`src/rtl/nrisc_demux_pkg.sv`:
```
// Shared defaults and elaboration helpers for the registered NRISC demux.
package nrisc_demux_pkg;

    localparam int TAM_DEF   = 16;
    localparam int NCH_DEF   = 16;
    localparam int SEL_W_DEF = 4;
    localparam int ERR_W_DEF = 8;

    // Ceiling log2; clog2(1) = 0.
    function automatic int clog2(input int value);
        int r = 0;
        for (int v = value - 1; v > 0; v = v >> 1) begin
            r++;
        end
        return r;
    endfunction

    // True when a SEL_W-bit select can address every one of NCH channels.
    function automatic bit sel_fits(input int nch, input int sel_w);
        return (clog2(nch) <= sel_w) && (nch >= 2) && (nch <= 16);
    endfunction

endpackage

```
`src/rtl/nrisc_demux_slot.sv`:
```
// One-entry holding register for a single demux channel.
// The slot is free when empty or when its consumer takes the word this
// cycle, so a drain and a refill can share one clock edge.
module nrisc_demux_slot
    import nrisc_demux_pkg::*;
#(
    parameter int TAM = TAM_DEF
) (
    input  logic           clk,
    input  logic           rst,
    input  logic           load_i,
    input  logic [TAM-1:0] data_i,
    input  logic           ready_i,
    output logic           valid_o,
    output logic [TAM-1:0] data_o,
    output logic           free_o
);

    logic           valid_q;
    logic [TAM-1:0] data_q;

    // Load has priority over drain; a drained slot returns its data to zero.
    always_ff @(posedge clk or posedge rst) begin
        if (rst) begin
            valid_q <= 1'b0;
            data_q  <= '0;
        end else if (load_i) begin
            valid_q <= 1'b1;
            data_q  <= data_i;
        end else if (valid_q && ready_i) begin
            valid_q <= 1'b0;
            data_q  <= '0;
        end
    end

    assign valid_o = valid_q;
    assign data_o  = data_q;
    assign free_o  = ~valid_q | ready_i;

endmodule

```
`src/rtl/nrisc_demux_pipe.sv`:
```
// Registered 1-to-NCH demultiplexer with per-channel valid/ready holding
// registers, broadcast, and a saturating counter for dropped unicasts.
//
// Handshake: a word moves when valid & ready are both high at a rising
// clk edge; valid never depends on ready, and a held word stays stable
// until its consumer raises ready. in_ready is a function of out_ready,
// in_sel and in_bcast only.
module nrisc_demux_pipe
    import nrisc_demux_pkg::*;
#(
    parameter int TAM   = TAM_DEF,
    parameter int NCH   = NCH_DEF,
    parameter int SEL_W = SEL_W_DEF,
    parameter int ERR_W = ERR_W_DEF
) (
    input  logic               clk,
    input  logic               rst,
    input  logic               in_valid,
    output logic               in_ready,
    input  logic [TAM-1:0]     in_data,
    input  logic [SEL_W-1:0]   in_sel,
    input  logic               in_bcast,
    output logic [NCH-1:0]     out_valid,
    input  logic [NCH-1:0]     out_ready,
    output logic [NCH*TAM-1:0] out_data,
    output logic               err_pulse,
    output logic [ERR_W-1:0]   err_cnt
);

    generate
        if (!sel_fits(NCH, SEL_W)) begin : g_bad_params
            $error("nrisc_demux_pipe: need 2 <= NCH <= 16 and 2^SEL_W >= NCH");
        end
    endgenerate

    localparam int              NSEL  = 1 << SEL_W;
    localparam logic [SEL_W:0]  NCH_L = (SEL_W + 1)'(NCH);

    logic [NCH-1:0]   slot_load;
    logic [NCH-1:0]   slot_free;
    logic [NSEL-1:0]  free_ext;
    logic             acc;
    logic             sel_in_range;
    logic             err_hit;
    logic             err_pulse_q;
    logic [ERR_W-1:0] err_cnt_q;
    logic [ERR_W-1:0] err_cnt_d;

    assign sel_in_range = ({1'b0, in_sel} < NCH_L);

    // Unused select codes read as always free, so dropped words never stall.
    always_comb begin
        free_ext = '1;
        for (int i = 0; i < NCH; i++) begin
            free_ext[i] = slot_free[i];
        end
    end

    assign in_ready = in_bcast ? (&slot_free) : free_ext[in_sel];
    assign acc      = in_valid & in_ready;
    assign err_hit  = acc & ~in_bcast & ~sel_in_range;

    // Select decode: broadcast loads every slot, unicast only the addressed one.
    always_comb begin
        slot_load = '0;
        for (int i = 0; i < NCH; i++) begin
            slot_load[i] = acc & (in_bcast | (in_sel == SEL_W'(i)));
        end
    end

    genvar g;
    generate
        for (g = 0; g < NCH; g++) begin : g_slot
            nrisc_demux_slot #(.TAM(TAM)) u_slot (
                .clk     (clk),
                .rst     (rst),
                .load_i  (slot_load[g]),
                .data_i  (in_data),
                .ready_i (out_ready[g]),
                .valid_o (out_valid[g]),
                .data_o  (out_data[g*TAM +: TAM]),
                .free_o  (slot_free[g])
            );
        end
    endgenerate

    // Saturating increment: stops at all-ones, never wraps.
    always_comb begin
        err_cnt_d = err_cnt_q;
        if (err_hit && (err_cnt_q != '1)) begin
            err_cnt_d = err_cnt_q + ERR_W'(1);
        end
    end

    // Error pulse and counter registers.
    always_ff @(posedge clk or posedge rst) begin
        if (rst) begin
            err_pulse_q <= 1'b0;
            err_cnt_q   <= '0;
        end else begin
            err_pulse_q <= err_hit;
            err_cnt_q   <= err_cnt_d;
        end
    end

    assign err_pulse = err_pulse_q;
    assign err_cnt   = err_cnt_q;

endmodule

```
`config.mk`:
```
export PLATFORM = ihp-sg13g2
export DESIGN_NAME = nrisc_demux_pipe
export DESIGN_NICKNAME = d
export VERILOG_FILES = /design/src/rtl/nrisc_demux_pkg.sv /design/src/rtl/nrisc_demux_slot.sv /design/src/rtl/nrisc_demux_pipe.sv
export SDC_FILE = /design/constraint.sdc
export NUM_CORES = 1
export LEC_CHECK = 0
export ABC_AREA = 1
export BUFFER_PORTS_ARGS = -buffer_cell sg13g2_buf_2
export CAP_MARGIN = 25
export CELL_PAD_IN_SITES_DETAIL_PLACEMENT = 1
export CELL_PAD_IN_SITES_GLOBAL_PLACEMENT = 2
export CORE_UTILIZATION = 37
export CTS_BUF_LIST = sg13g2_buf_16
export DETAILED_ROUTE_END_ITERATION = 8
export HOLD_SLACK_MARGIN = 0.06
export PLACE_DENSITY = 0.87
export SYNTH_ARGS = -nofsm -noshare
export SYNTH_HDL_FRONTEND = slang
export SYNTH_SLANG_ARGS = --single-unit
```
`constraint.sdc`:
```
create_clock -name clk -period 6.8 [get_ports clk]
set_input_delay 0 -clock clk [delete_from_list [all_inputs] [get_ports clk]]
set_output_delay 0 -clock clk [all_outputs]
set_load 0.01 [all_outputs]
```
==> impl_results.md, run 1 <==
* TritonCTS clock tree: done
* First-pass GRT wire length at 97,200 um
* Cell taking the most area after synthesis: dfrbpq_1
* DR WL/cell at 37.6 um
* Vias per cell at 6.00
* Status: complete, but fails checks
* Clk Tree Root Cell: buf_16
* Post-synthesis sequential area ratio at 55.4%
* Clock Path Buffers at 3
* Worst Tran Pin Value at 0.744 ns
* Crit Reg-Reg Endpoint: g_slot[15].u_slot.data_o[5]
* Post-synth top area share at 55.4%
* Critical-path maximum fanout at 8
* Final Wtd Congestion at 0.549
* Initial core utilization at 37.4%
* Power density over the cells at 196 nW/um^2
* Cts bufs inserted at 43
* Hold Path Sink: g_slot[4].u_slot.valid_o
* Cells after synthesis at 1,340
* Reg2reg setup slack at 4.73 ns
* Num tapcells at 0
* Final cell count without fillers at 1,794
* Row count at 67
* Nets at 1,829
* Clk pin slew, worst setup/hold paths at 0.02 ns
* Max-slew violations at 0
* Unrepaired setup endpoints after global routing: false
* DRC violations left at 0
* Fmax at 479 MHz
* Tcrit/Tclk final at 30.7%
* Crit end category: register
* GRT Overall Usage at 10.3%
* FF-to-FF Start: g_slot[15].u_slot.valid_o
* Worst hold-check path type: in2reg
* DP HPWL at 52,900 um
* Mapped Area at 24,100 sq um
* Synth top area cells: dfrbpq_1 55%, nand2_1 12%, nand3_1 10%, nand2_2 9.2%, buf_8 3.5%
* CP max stage delay at 0.63 ns
* Unique masters post-synth at 21
* Startpoint Class: primary input
* #FFs+latches synth at 272
* Starting DRT DRC Count at 624
* Global route overflow at 0
* Via Count at 10,769
* Final setup viols at 0
* Crit path cell chain: dlygate4sd3_1 -> buf_2 -> inv_2 -> nand2_1 -> nand4_1 -> nor3_1 -> nand2_1 -> nand2_2 -> buf_1 -> nand3_1 -> inv_16 -> buf_1 -> nand2_2 -> nand2_2
* Critical path arrival at 2.24 ns
* Final Hold Vio Count at 0
* Min Clock Period, post-route at 2.09 ns
* Slew HR at 70.3%
* Hold Crit Depth at 3
* Cts repair resizes at 0
* Clock Latency Late Sink at 0.27 ns
* ANT nets after route at 0
* Worst Reg-to-Reg Cells at 11
* CP max-delay cell: nand3_1
* Failing checks: fanout limit
* Mean Syn Cell Area at 18.0 sq um
* Vias in the first global route at 11,436
* Most used cell along the critical path: nand2_2
* Synth warn at 1
* Max-fanout violation count at 1
* WP buf/inv at 6
* H-tree depth at 3
* 1st-pass router iterations at 5
* Most frequent cells in the layout: 387 x nand2_1, 312 x buf_2, 273 x nand3_1
* Worst Path Required at 6.95 ns
* I/O pin count at 322
* Hold path start: in_valid
* Placed Cells at 1,712
* Layout cell share with drive strength beyond 1 at 33.7%
* Area growth, synth to finish at 19.2%
* Die W at 290 um
* PortBufs at 312
* Worst setup path class: in2reg
* Routed WL at 67,500 um
* Setup TNS at 0 ns
* Worst Skew at 0.00684 ns
* Clock Sinks at 272
* Core Area at 64,400 sq um
* Max_cap viols at 0
* Antenna violations before repair at 0
* Pin count of the biggest net entering global routing at 9
* Die area at 84,100 sq um
* Commonest non-fill, non-tap cell in the layout: nand2_1
* Die Y at 290 um
* LEAKAGE at 2290 nW
* CP top delay family: simple AND/OR/NAND/NOR gates
* Maximum vdd ir drop at 7320 uV
==> how the worst max path moves through the flow <==
stage                                          from  slack (ns)  cells past startpoint                           to
after floorplan                                 rst        2.00                      1   g_slot[0].u_slot.data_o[0]
final                                  out_ready[8]        4.71                     14  g_slot[15].u_slot.data_o[5]
after detailed placement                        rst        4.65                     10   g_slot[4].u_slot.data_o[7]
after global routing      g_slot[15].u_slot.valid_o        4.51                     11   g_slot[0].u_slot.data_o[0]
after CTS                 g_slot[15].u_slot.valid_o        4.68                     11   g_slot[0].u_slot.data_o[7]
after global placement                          rst        4.74                     10   g_slot[4].u_slot.data_o[6]
==> synth_stat cells <==
cell type,instances
nand3_1,273
o21ai_1,16
inv_16,9
nand2_1,387
nand2_2,203
buf_1,46
buf_2,10
inv_1,16
nor3_1,2
buf_4,15
buf_8,36
nor2b_2,1
nand4_1,3
nor2_2,12
inv_2,7
nor2_1,1
inv_4,10
nand2b_2,2
buf_16,18
tielo,1
dfrbpq_1,272
==> layer usage <==
metal	wire [um]	share of wire (%)	global-route usage, %
Metal2	37000	55	26.2
Metal3	29100	43	15.8
Metal5	15	0.022	0
Metal4	1390	2.1	0.209
==> layout make-up <==
cell class	count	area (sq um)
Tie cell	9	65.3
Fill cell	4385	35700
Clock buffer	49	2220
Timing Repair Buffer	521	4640
Multi-Input combinational cell	900	7870
Sequential cell	272	13300
Antenna cell	1	5.44
Inverter	42	557
==> worst register-to-register path, delay by kind of cell (launching register included) <==
family                 cells  stage delay [ns]
AND/OR/NAND/NOR            8             1.32
buffers and inverters      3             0.47
flip-flops                 1             0.18
==> report_power, final <==
| part | total (mW) | internal, mW | switching (mW) |
|---|---|---|---|
| Clock | 1.56 | 1.05 | 0.512 |
| Sequential | 3.04 | 2.82 | 0.222 |
| Combinational | 1.01 | 0.437 | 0.570 |
==> through the flow <==
| step | hold WS [ns] | utilization (%) | instance area, sq um | setup slack [ns] | power, mW |
|---|---|---|---|---|---|
| 2_1_floorplan | 0.136 | - | 24100 | 2.00 | 3.54 |
| 3_3_place_gp | 0.185 | 40.3 | 25900 | 4.74 | 4.03 |
| 3_5_place_dp | 0.186 | 40.3 | 25900 | 4.65 | 4.07 |
| 4_1_cts | 0.0674 | 44.5 | 28700 | 4.68 | 5.63 |
| 5_1_grt | 0.0859 | 44.5 | 28700 | 4.51 | 5.81 |
| 6_report | 0.0849 | 44.5 | 28700 | 4.71 | 5.61 |
==> state kept, by name, indices dropped and copies added (netlist names) <==
register / count
g_slot.u_slot.data_o: 256
g_slot.u_slot.valid_o: 16
==> repair_timing <==
action	CTS	global route
endpoints found under the hold margin	71	0
hold buffers	32	0
endpoints found under the setup margin	0	0
setup buffers	0	0
==> cells by family after synthesis <==
family,share of synthesized area [%]
buffers and inverters,11.9
DFF,55.4
and+or+nand+nor,32.1
other,0.0302
AOI/OAI and AO/OA,0.603
Power figures use the tool's default switching activity.
==> run 2: changes to the inputs <==
- ABC_AREA: 1 -> 0
- CORE_UTILIZATION: 37 -> 38
- PLACE_DENSITY: 0.87 -> 0.86
- clock period: 6.8 -> 2.07 ns (I/O delays scaled with it)
==> run 2 against run 1 <==
- the run now ends clean
- setup slack got worse by 4.6 ns
- power rose to 4.1 times the previous value
- synthesized area shrank 4.8%
- utilization increased by 3.3 points
- clock skew decreased by 0.00053 ns
- critical path type is now reg2reg
- largest cell class unchanged
- highest routed layer unchanged
==> impl_results.md, run 2 <==
* Final cell count without fillers at 1,459 (-19%)
* Most used cell along the critical path: buf_1
* Worst Path Required at 2.21 ns (-4.74 ns)
* Synth warn at 1 (unchanged)
* Setup TNS at 0 ns (unchanged)
* Tcrit/Tclk final at 93.0%
* Mapped Area at 22,900 sq um (-4.8%)
* Via Count at 8,567 (-20%)
* Worst Tran Pin Value at 0.439 ns (-0.305 ns)
* Crit end category: register
* DP HPWL at 45,500 um (-14%)
* Maximum vdd ir drop at 10,500 uV (+43%)
* Die W at 281 um (-3.3%)
* Clock Path Buffers at 3 (unchanged)
* Final setup viols at 0 (unchanged)
* Global route overflow at 0 (unchanged)
* DR top layer: Metal5
* Power density over the cells at 815 nW/um^2 (+320%)
* Area of the multi-input gates at 8090 sq um (+2.8%)
* #FFs+latches synth at 272 (unchanged)
* Wl on Metal2 at 29,100 um (-21%)
* Cell taking the most area after synthesis: dfrbpq_1
* Worst Skew at 0.00631 ns (-0.000531 ns)
* Routed WL at 57,300 um (-15%)
* Fmax at 520 MHz
* Unique masters post-synth at 26 (+24%)
* Cells after synthesis at 1,024 (-24%)
* Worst hold-check path type: in2reg
* Synth Flop Type: dfrbpq_1
* Final Wtd Congestion at 0.576 (+5.0%)
* XOR/XNOR Fraction of Synth Area at 0% (unchanged)
* Placed Cells at 1,377 (-20%)
* Slew HR at 82.5% (+12 points)
* Num tapcells at 0 (unchanged)
* Cts bufs inserted at 43 (unchanged)
* Crit path cell chain: nand2b_1 -> nand4_1 -> nor4_2 -> nand3_1 -> buf_1 -> o21ai_1 -> buf_1 -> mux2_1
* Most frequent cells after synthesis: 272 x dfrbpq_1, 258 x and2_1, 256 x mux2_1, 76 x buf_1, 32 x nand2b_1
* Mean Syn Cell Area at 22.4 sq um (+25%)
* Cts repair resizes at 0 (unchanged)
* Status: complete, no violations
* ANT nets after route at 0 (unchanged)
* Worst setup path class: reg2reg
* Antenna violations before repair at 0 (unchanged)
* Synth top area cells: dfrbpq_1 58%, mux2_1 20%, and2_1 10%, buf_1 2.4%, buf_16 1.8%
* Max_cap viols at 0 (unchanged)
* LEAKAGE at 2040 nW (-11%)
* I/O pin count at 322 (unchanged)
* Post-synthesis sequential area ratio at 58.2% (+2.8 points)
* Most frequent cell after synthesis: dfrbpq_1
* Startpoint Class: register
* Core Util, Final at 47.8% (+3.3 points)
* Vias in the first global route at 9,863 (-14%)
* Compound-cell area share of the yosys netlist at 1.24% (+0.64 points)
* Commonest non-fill, non-tap cell in the layout: buf_2
* Nets at 1,495 (-18%)
* Clk Tree Root Cell: buf_16
* Area growth, synth to finish at 23.6%
* Pin count of the biggest net entering global routing at 9 (unchanged)
* Min Clock Period, post-route at 1.92 ns
* Core Area at 59,200 sq um (-8.1%)
* Max-slew violations at 0 (unchanged)
* Clock Sinks at 272 (unchanged)
* First-pass GRT wire length at 82,700 um (-15%)
* DR WL/cell at 39.3 um (+4.4%)
* Largest family of logic cells by synthesized area: multiplexers
* Reg area at 13,300 sq um (unchanged)
* Critical-path maximum fanout at 8 (unchanged)
* Vias per cell at 5.87 (-2.2%)
* Hold_buf cts at 33 (+3.1%)
* Max-fanout violation count at 0 (-1)
* Row count at 64 (-4.5%)
* Starting DRT DRC Count at 320 (-49%)
* Unrepaired setup endpoints after global routing: false
* WP buf/inv at 2 (-4)
* Most frequent cells in the layout: 329 x buf_2, 272 x dfrbpq_1, 258 x and2_1
* CP max stage delay at 0.28 ns (-0.35 ns)
* Initial core utilization at 38.7% (+1.3 points)
* Clk pin slew, worst setup/hold paths at 0.02 ns (about the same)
* Layout cell share with drive strength beyond 1 at 26.7% (-7.0 points)
* 1st-pass router iterations at 4 (-1)
* Critical path arrival at 2.06 ns (-0.18 ns)
* Mux share of post-synthesis cell area at 20.3% (+20 points)
* Die Y at 281 um (-3.3%)
* Largest register FFs at 256 (unchanged)
* Metal4 WL at 231 um (-83%)
* CP top delay family: simple AND/OR/NAND/NOR gates
* Total power at 23.1 mW (+310%)
* Clock Latency Late Sink at 0.26 ns (about the same)
* H-tree depth at 3 (unchanged)
* Die area at 78,700 sq um (-6.5%)
* CP max-delay cell: buf_1
* Final Hold Vio Count at 0 (unchanged)
* DRC violations left at 0 (unchanged)
* Inserted Diodes at 0 (-1)
* Simple-gate share of the synthesized area at 13.8% (-18 points)
* Routed wl Metal3 at 28,000 um (-3.8%)
* PortBufs at 312 (unchanged)
* Post-CTS repair timing setup buffer count at 0 (unchanged)
* Post-synth top area share at 58.2% (+2.8 points)
* Filler cell count at 3,688 (-16%)
* TritonCTS clock tree: done
* GRT Overall Usage at 9.39% (-0.88 points)
[run 2: area by class of cell]
cell class                 instances  area share, %
sequential                       272           47.1
timing repair buffer             494           16.2
multi-input combinational        634           28.6
inverter                           1         0.0385
clock buffer                      49           7.85
tie                                9          0.231
[run 2: path summary, 6_finish.rpt]
kind	startpoint	endpoint	slack [ns]	depth (start not counted)
setup / recovery	g_slot[11].u_slot.valid_o	g_slot[10].u_slot.data_o[5]	0.15	8
min in group asynchronous	rst	g_slot[7].u_slot.data_o[11]	0.38	3
max in group asynchronous	rst	g_slot[11].u_slot.valid_o	0.92	6
hold / removal	in_sel[2]	g_slot[1].u_slot.data_o[15]	0.24	5
hold reg to reg	g_slot[3].u_slot.valid_o	g_slot[3].u_slot.valid_o	0.35	2
setup reg to reg	g_slot[11].u_slot.valid_o	g_slot[10].u_slot.data_o[5]	0.15	8
[run 2: per-stage QoR]
stage          hold WS, ns  instance area, sq um  setup slack, ns
2_1_floorplan        0.136                 23000            0.671
3_3_place_gp         0.202                 25500            0.249
3_5_place_dp         0.215                 25500            0.183
4_1_cts              0.200                 28300            0.169
5_1_grt              0.258                 28300           0.0261
6_report             0.240                 28300            0.145
[run 2: report_power, final]
group | switching, mW | internal (mW)
registers | 1.04 | 10.6
logic | 2.72 | 3.66
clock network | 1.62 | 3.44
total | 5.38 | 17.7
[run 2: cells by family (layout without fill, tap and decap cells)]
family | after synthesis | after routing
AND/OR/NAND/NOR | 349 | 349
flip-flops | 272 | 272
multiplexers | 256 | 256
buffers and inverters | 117 | 544
AO/OA/AOI/OAI | 29 | 29
other | 1 | 9
[run 2: worst register-to-register path, stage delays in order, from the launching register on]
cell and delay (ns):
dfrbpq_1 0.20, nand2b_1 0.14, nand4_1 0.18, nor4_2 0.24
nand3_1 0.21, buf_1 0.18, o21ai_1 0.14, buf_1 0.28
mux2_1 0.22
[run 2: routing by layer]
metal   up-vias  GRT usage [%]
Metal1     4457              -
Metal2     4070           21.4
Metal3       38           16.5
Metal4        2         0.0493
Metal5        -              0
==> run 3: changes to the inputs <==
==> constraint.sdc (replaced) <==
create_clock -name clk -period 2.07 [get_ports clk]
set_input_delay 0.5175 -clock clk [delete_from_list [all_inputs] [get_ports clk]]
set_output_delay 0.5175 -clock clk [all_outputs]
set_load 0.01 [all_outputs]
==> run 3 against run 2 <==
- the flow now finishes with violations (setup timing)
- power is 1.0% higher
- utilization rose by 0.40 points
- clock skew rose by 0.0018 ns
- first-iteration DRC count up 11%
- largest cell class unchanged
==> impl_results.md, run 3 (synthesis gave the netlist of run 2 again) <==
* Global route overflow at 0 (unchanged)
* ANT nets after route at 0 (unchanged)
* Final Hold Vio Count at 0 (unchanged)
* Nets at 1,516 (+1.4%)
* Critical-path maximum fanout at 5 (-3)
* 1st-pass router iterations at 4 (unchanged)
* Reg2reg setup slack at 0.17 ns (+0.02 ns)
* Total power at 23.3 mW (+1.0%)
* DR WL/cell at 40.2 um (+2.3%)
* Commonest non-fill, non-tap cell in the layout: buf_2
* Die area at 78,700 sq um (unchanged)
* Setup TNS at -0.0350 ns (-0.0350 ns)
* LEAKAGE at 2030 nW (-0.57%)
* Num tapcells at 0 (unchanged)
* Final Wtd Congestion at 0.577 (+0.12%)
* Max-fanout violation count at 0 (unchanged)
* Tcrit/Tclk final at 102% (+8.7 points)
* Placement Cell Area at 26,200 sq um (+2.6%)
* Fmax at 475 MHz (-8.6%)
* Worst hold-check path type: reg2reg
* Maximum vdd ir drop at 15,400 uV (+47%)
* DP HPWL at 47,300 um (+3.8%)
* Layout cell share with drive strength beyond 1 at 28.2% (+1.4 points)
* Pin count of the biggest net entering global routing at 9 (unchanged)
* Crit end category: output pin
* Row count at 64 (unchanged)
* I/O pin count at 322 (unchanged)
* DRC violations left at 0 (unchanged)
* Unrepaired setup endpoints after global routing: true
* Most frequent cells in the layout: 325 x buf_2, 272 x dfrbpq_1, 257 x and2_1
* First-pass GRT wire length at 84,800 um (+2.6%)
* Worst Path Required at 1.55 ns (-0.66 ns)
* Cell area after layout at 28,500 sq um (+0.85%)
* Routed WL at 59,500 um (+3.8%)
* Min setup slack post-route at -0.0350 ns (-0.180 ns)
* Filler cell count at 3,687 (-0.027%)
* Failing checks: setup timing
* Status: complete, but fails checks
* Vias per cell at 5.90 (+0.48%)
* Worst setup path class: in2out
* Final setup viols at 1 (+1)
* TritonCTS clock tree: done
* Max-slew violations at 0 (unchanged)
* Clock Latency Late Sink at 0.27 ns (about the same)
* Hold WS at 0.342 ns (+0.102 ns)
* H-tree depth at 3 (unchanged)
* Power density over the cells at 817 nW/um^2 (+0.18%)
* GRT Overall Usage at 9.66% (+0.27 points)
* Inserted Diodes at 0 (unchanged)
* Core Area at 59,200 sq um (unchanged)
* Critical path arrival at 1.59 ns (-0.47 ns)
* Hold_buf cts at 0 (-100%)
* Die W at 281 um (unchanged)
* PortBufs at 312 (unchanged)
* Starting DRT DRC Count at 355 (+11%)
* Clk Tree Root Cell: buf_16
* Clock Sinks at 272 (unchanged)
* Worst Tran Pin Value at 0.455 ns (+0.0160 ns)
* Via Count at 8,732 (+1.9%)
* Worst Skew at 0.00810 ns (+0.00179 ns)
* Cts bufs inserted at 43 (unchanged)
* Antenna violations before repair at 0 (unchanged)
* Die Y at 281 um (unchanged)
* Slew HR at 81.8% (-0.64 points)
* Initial core utilization at 38.7% (unchanged)
* Startpoint Class: primary input
* Largest register FFs at 256 (unchanged)
* Area growth, synth to finish at 24.6%
* Vias in the first global route at 9,922 (+0.60%)
* Min Clock Period, post-route at 2.11 ns (+0.180 ns)
* Clk pin slew, worst setup/hold paths at 0.03 ns (about the same)
* Clock Path Buffers at 3 (unchanged)
* Max_cap viols at 0 (unchanged)
## run 3: critical path, cell delays in order
cell and delay [ns]:
buf_4 0.09, buf_8 0.08, buf_2 0.08, o21ai_1 0.09, o21ai_1 0.18, nand4_1 0.16
o21ai_1 0.24, buf_2 0.15
## run 3: metrics by stage
step | instances | utilization, % | setup slack (ns)
2_1_floorplan | 1032 | - | 0.153
3_3_place_gp | 1424 | 44.2 | -0.0689
3_5_place_dp | 1424 | 44.2 | -0.114
4_1_cts | 1476 | 48.1 | 0.00131
5_1_grt | 1480 | 48.2 | -0.104
6_report | 1480 | 48.2 | -0.0350
## run 3: cell type report
cell class	instances	area, sq um	area share (%)
Tie cell	9	65.3	0.229
Clock buffer	49	2220	7.79
Multi-Input combinational cell	634	8100	28.4
Inverter	1	10.9	0.0381
Timing Repair Buffer	515	4820	16.9
Sequential cell	272	13300	46.7
## run 3: power breakdown
| part | switching, mW | total, mW | internal (mW) |
|---|---|---|---|
| sequential | 1.04 | 11.6 | 10.6 |
| combinational | 2.77 | 6.56 | 3.79 |
| clock | 1.68 | 5.12 | 3.44 |
## run 3: layer usage
layer,global-route usage [%],up-vias,routed length [um]
Metal1,-,4498,-
Metal2,21.7,4152,29500
Metal3,17.2,82,29600
Metal4,0.0493,0,415
Metal5,0,-,0
## run 3: path summary, 6_finish.rpt
check	start	end	cells after the start
min reg2reg	g_slot[13].u_slot.valid_o	g_slot[13].u_slot.valid_o	2
max in group asynchronous	rst	g_slot[9].u_slot.data_o[4]	5
min	g_slot[13].u_slot.valid_o	g_slot[13].u_slot.valid_o	2
min in group asynchronous	rst	g_slot[12].u_slot.data_o[9]	3
max	in_sel[0]	in_ready	8
max reg2reg	g_slot[2].u_slot.valid_o	g_slot[15].u_slot.data_o[14]	9
## run 3: what timing repair did
action                     4_1_cts  5_1_grt
pin swaps                        7        5
setup endpoints to repair        1        1
hold endpoints to repair         0        0
setup buffers                    4        4
gates resized for setup          7        2
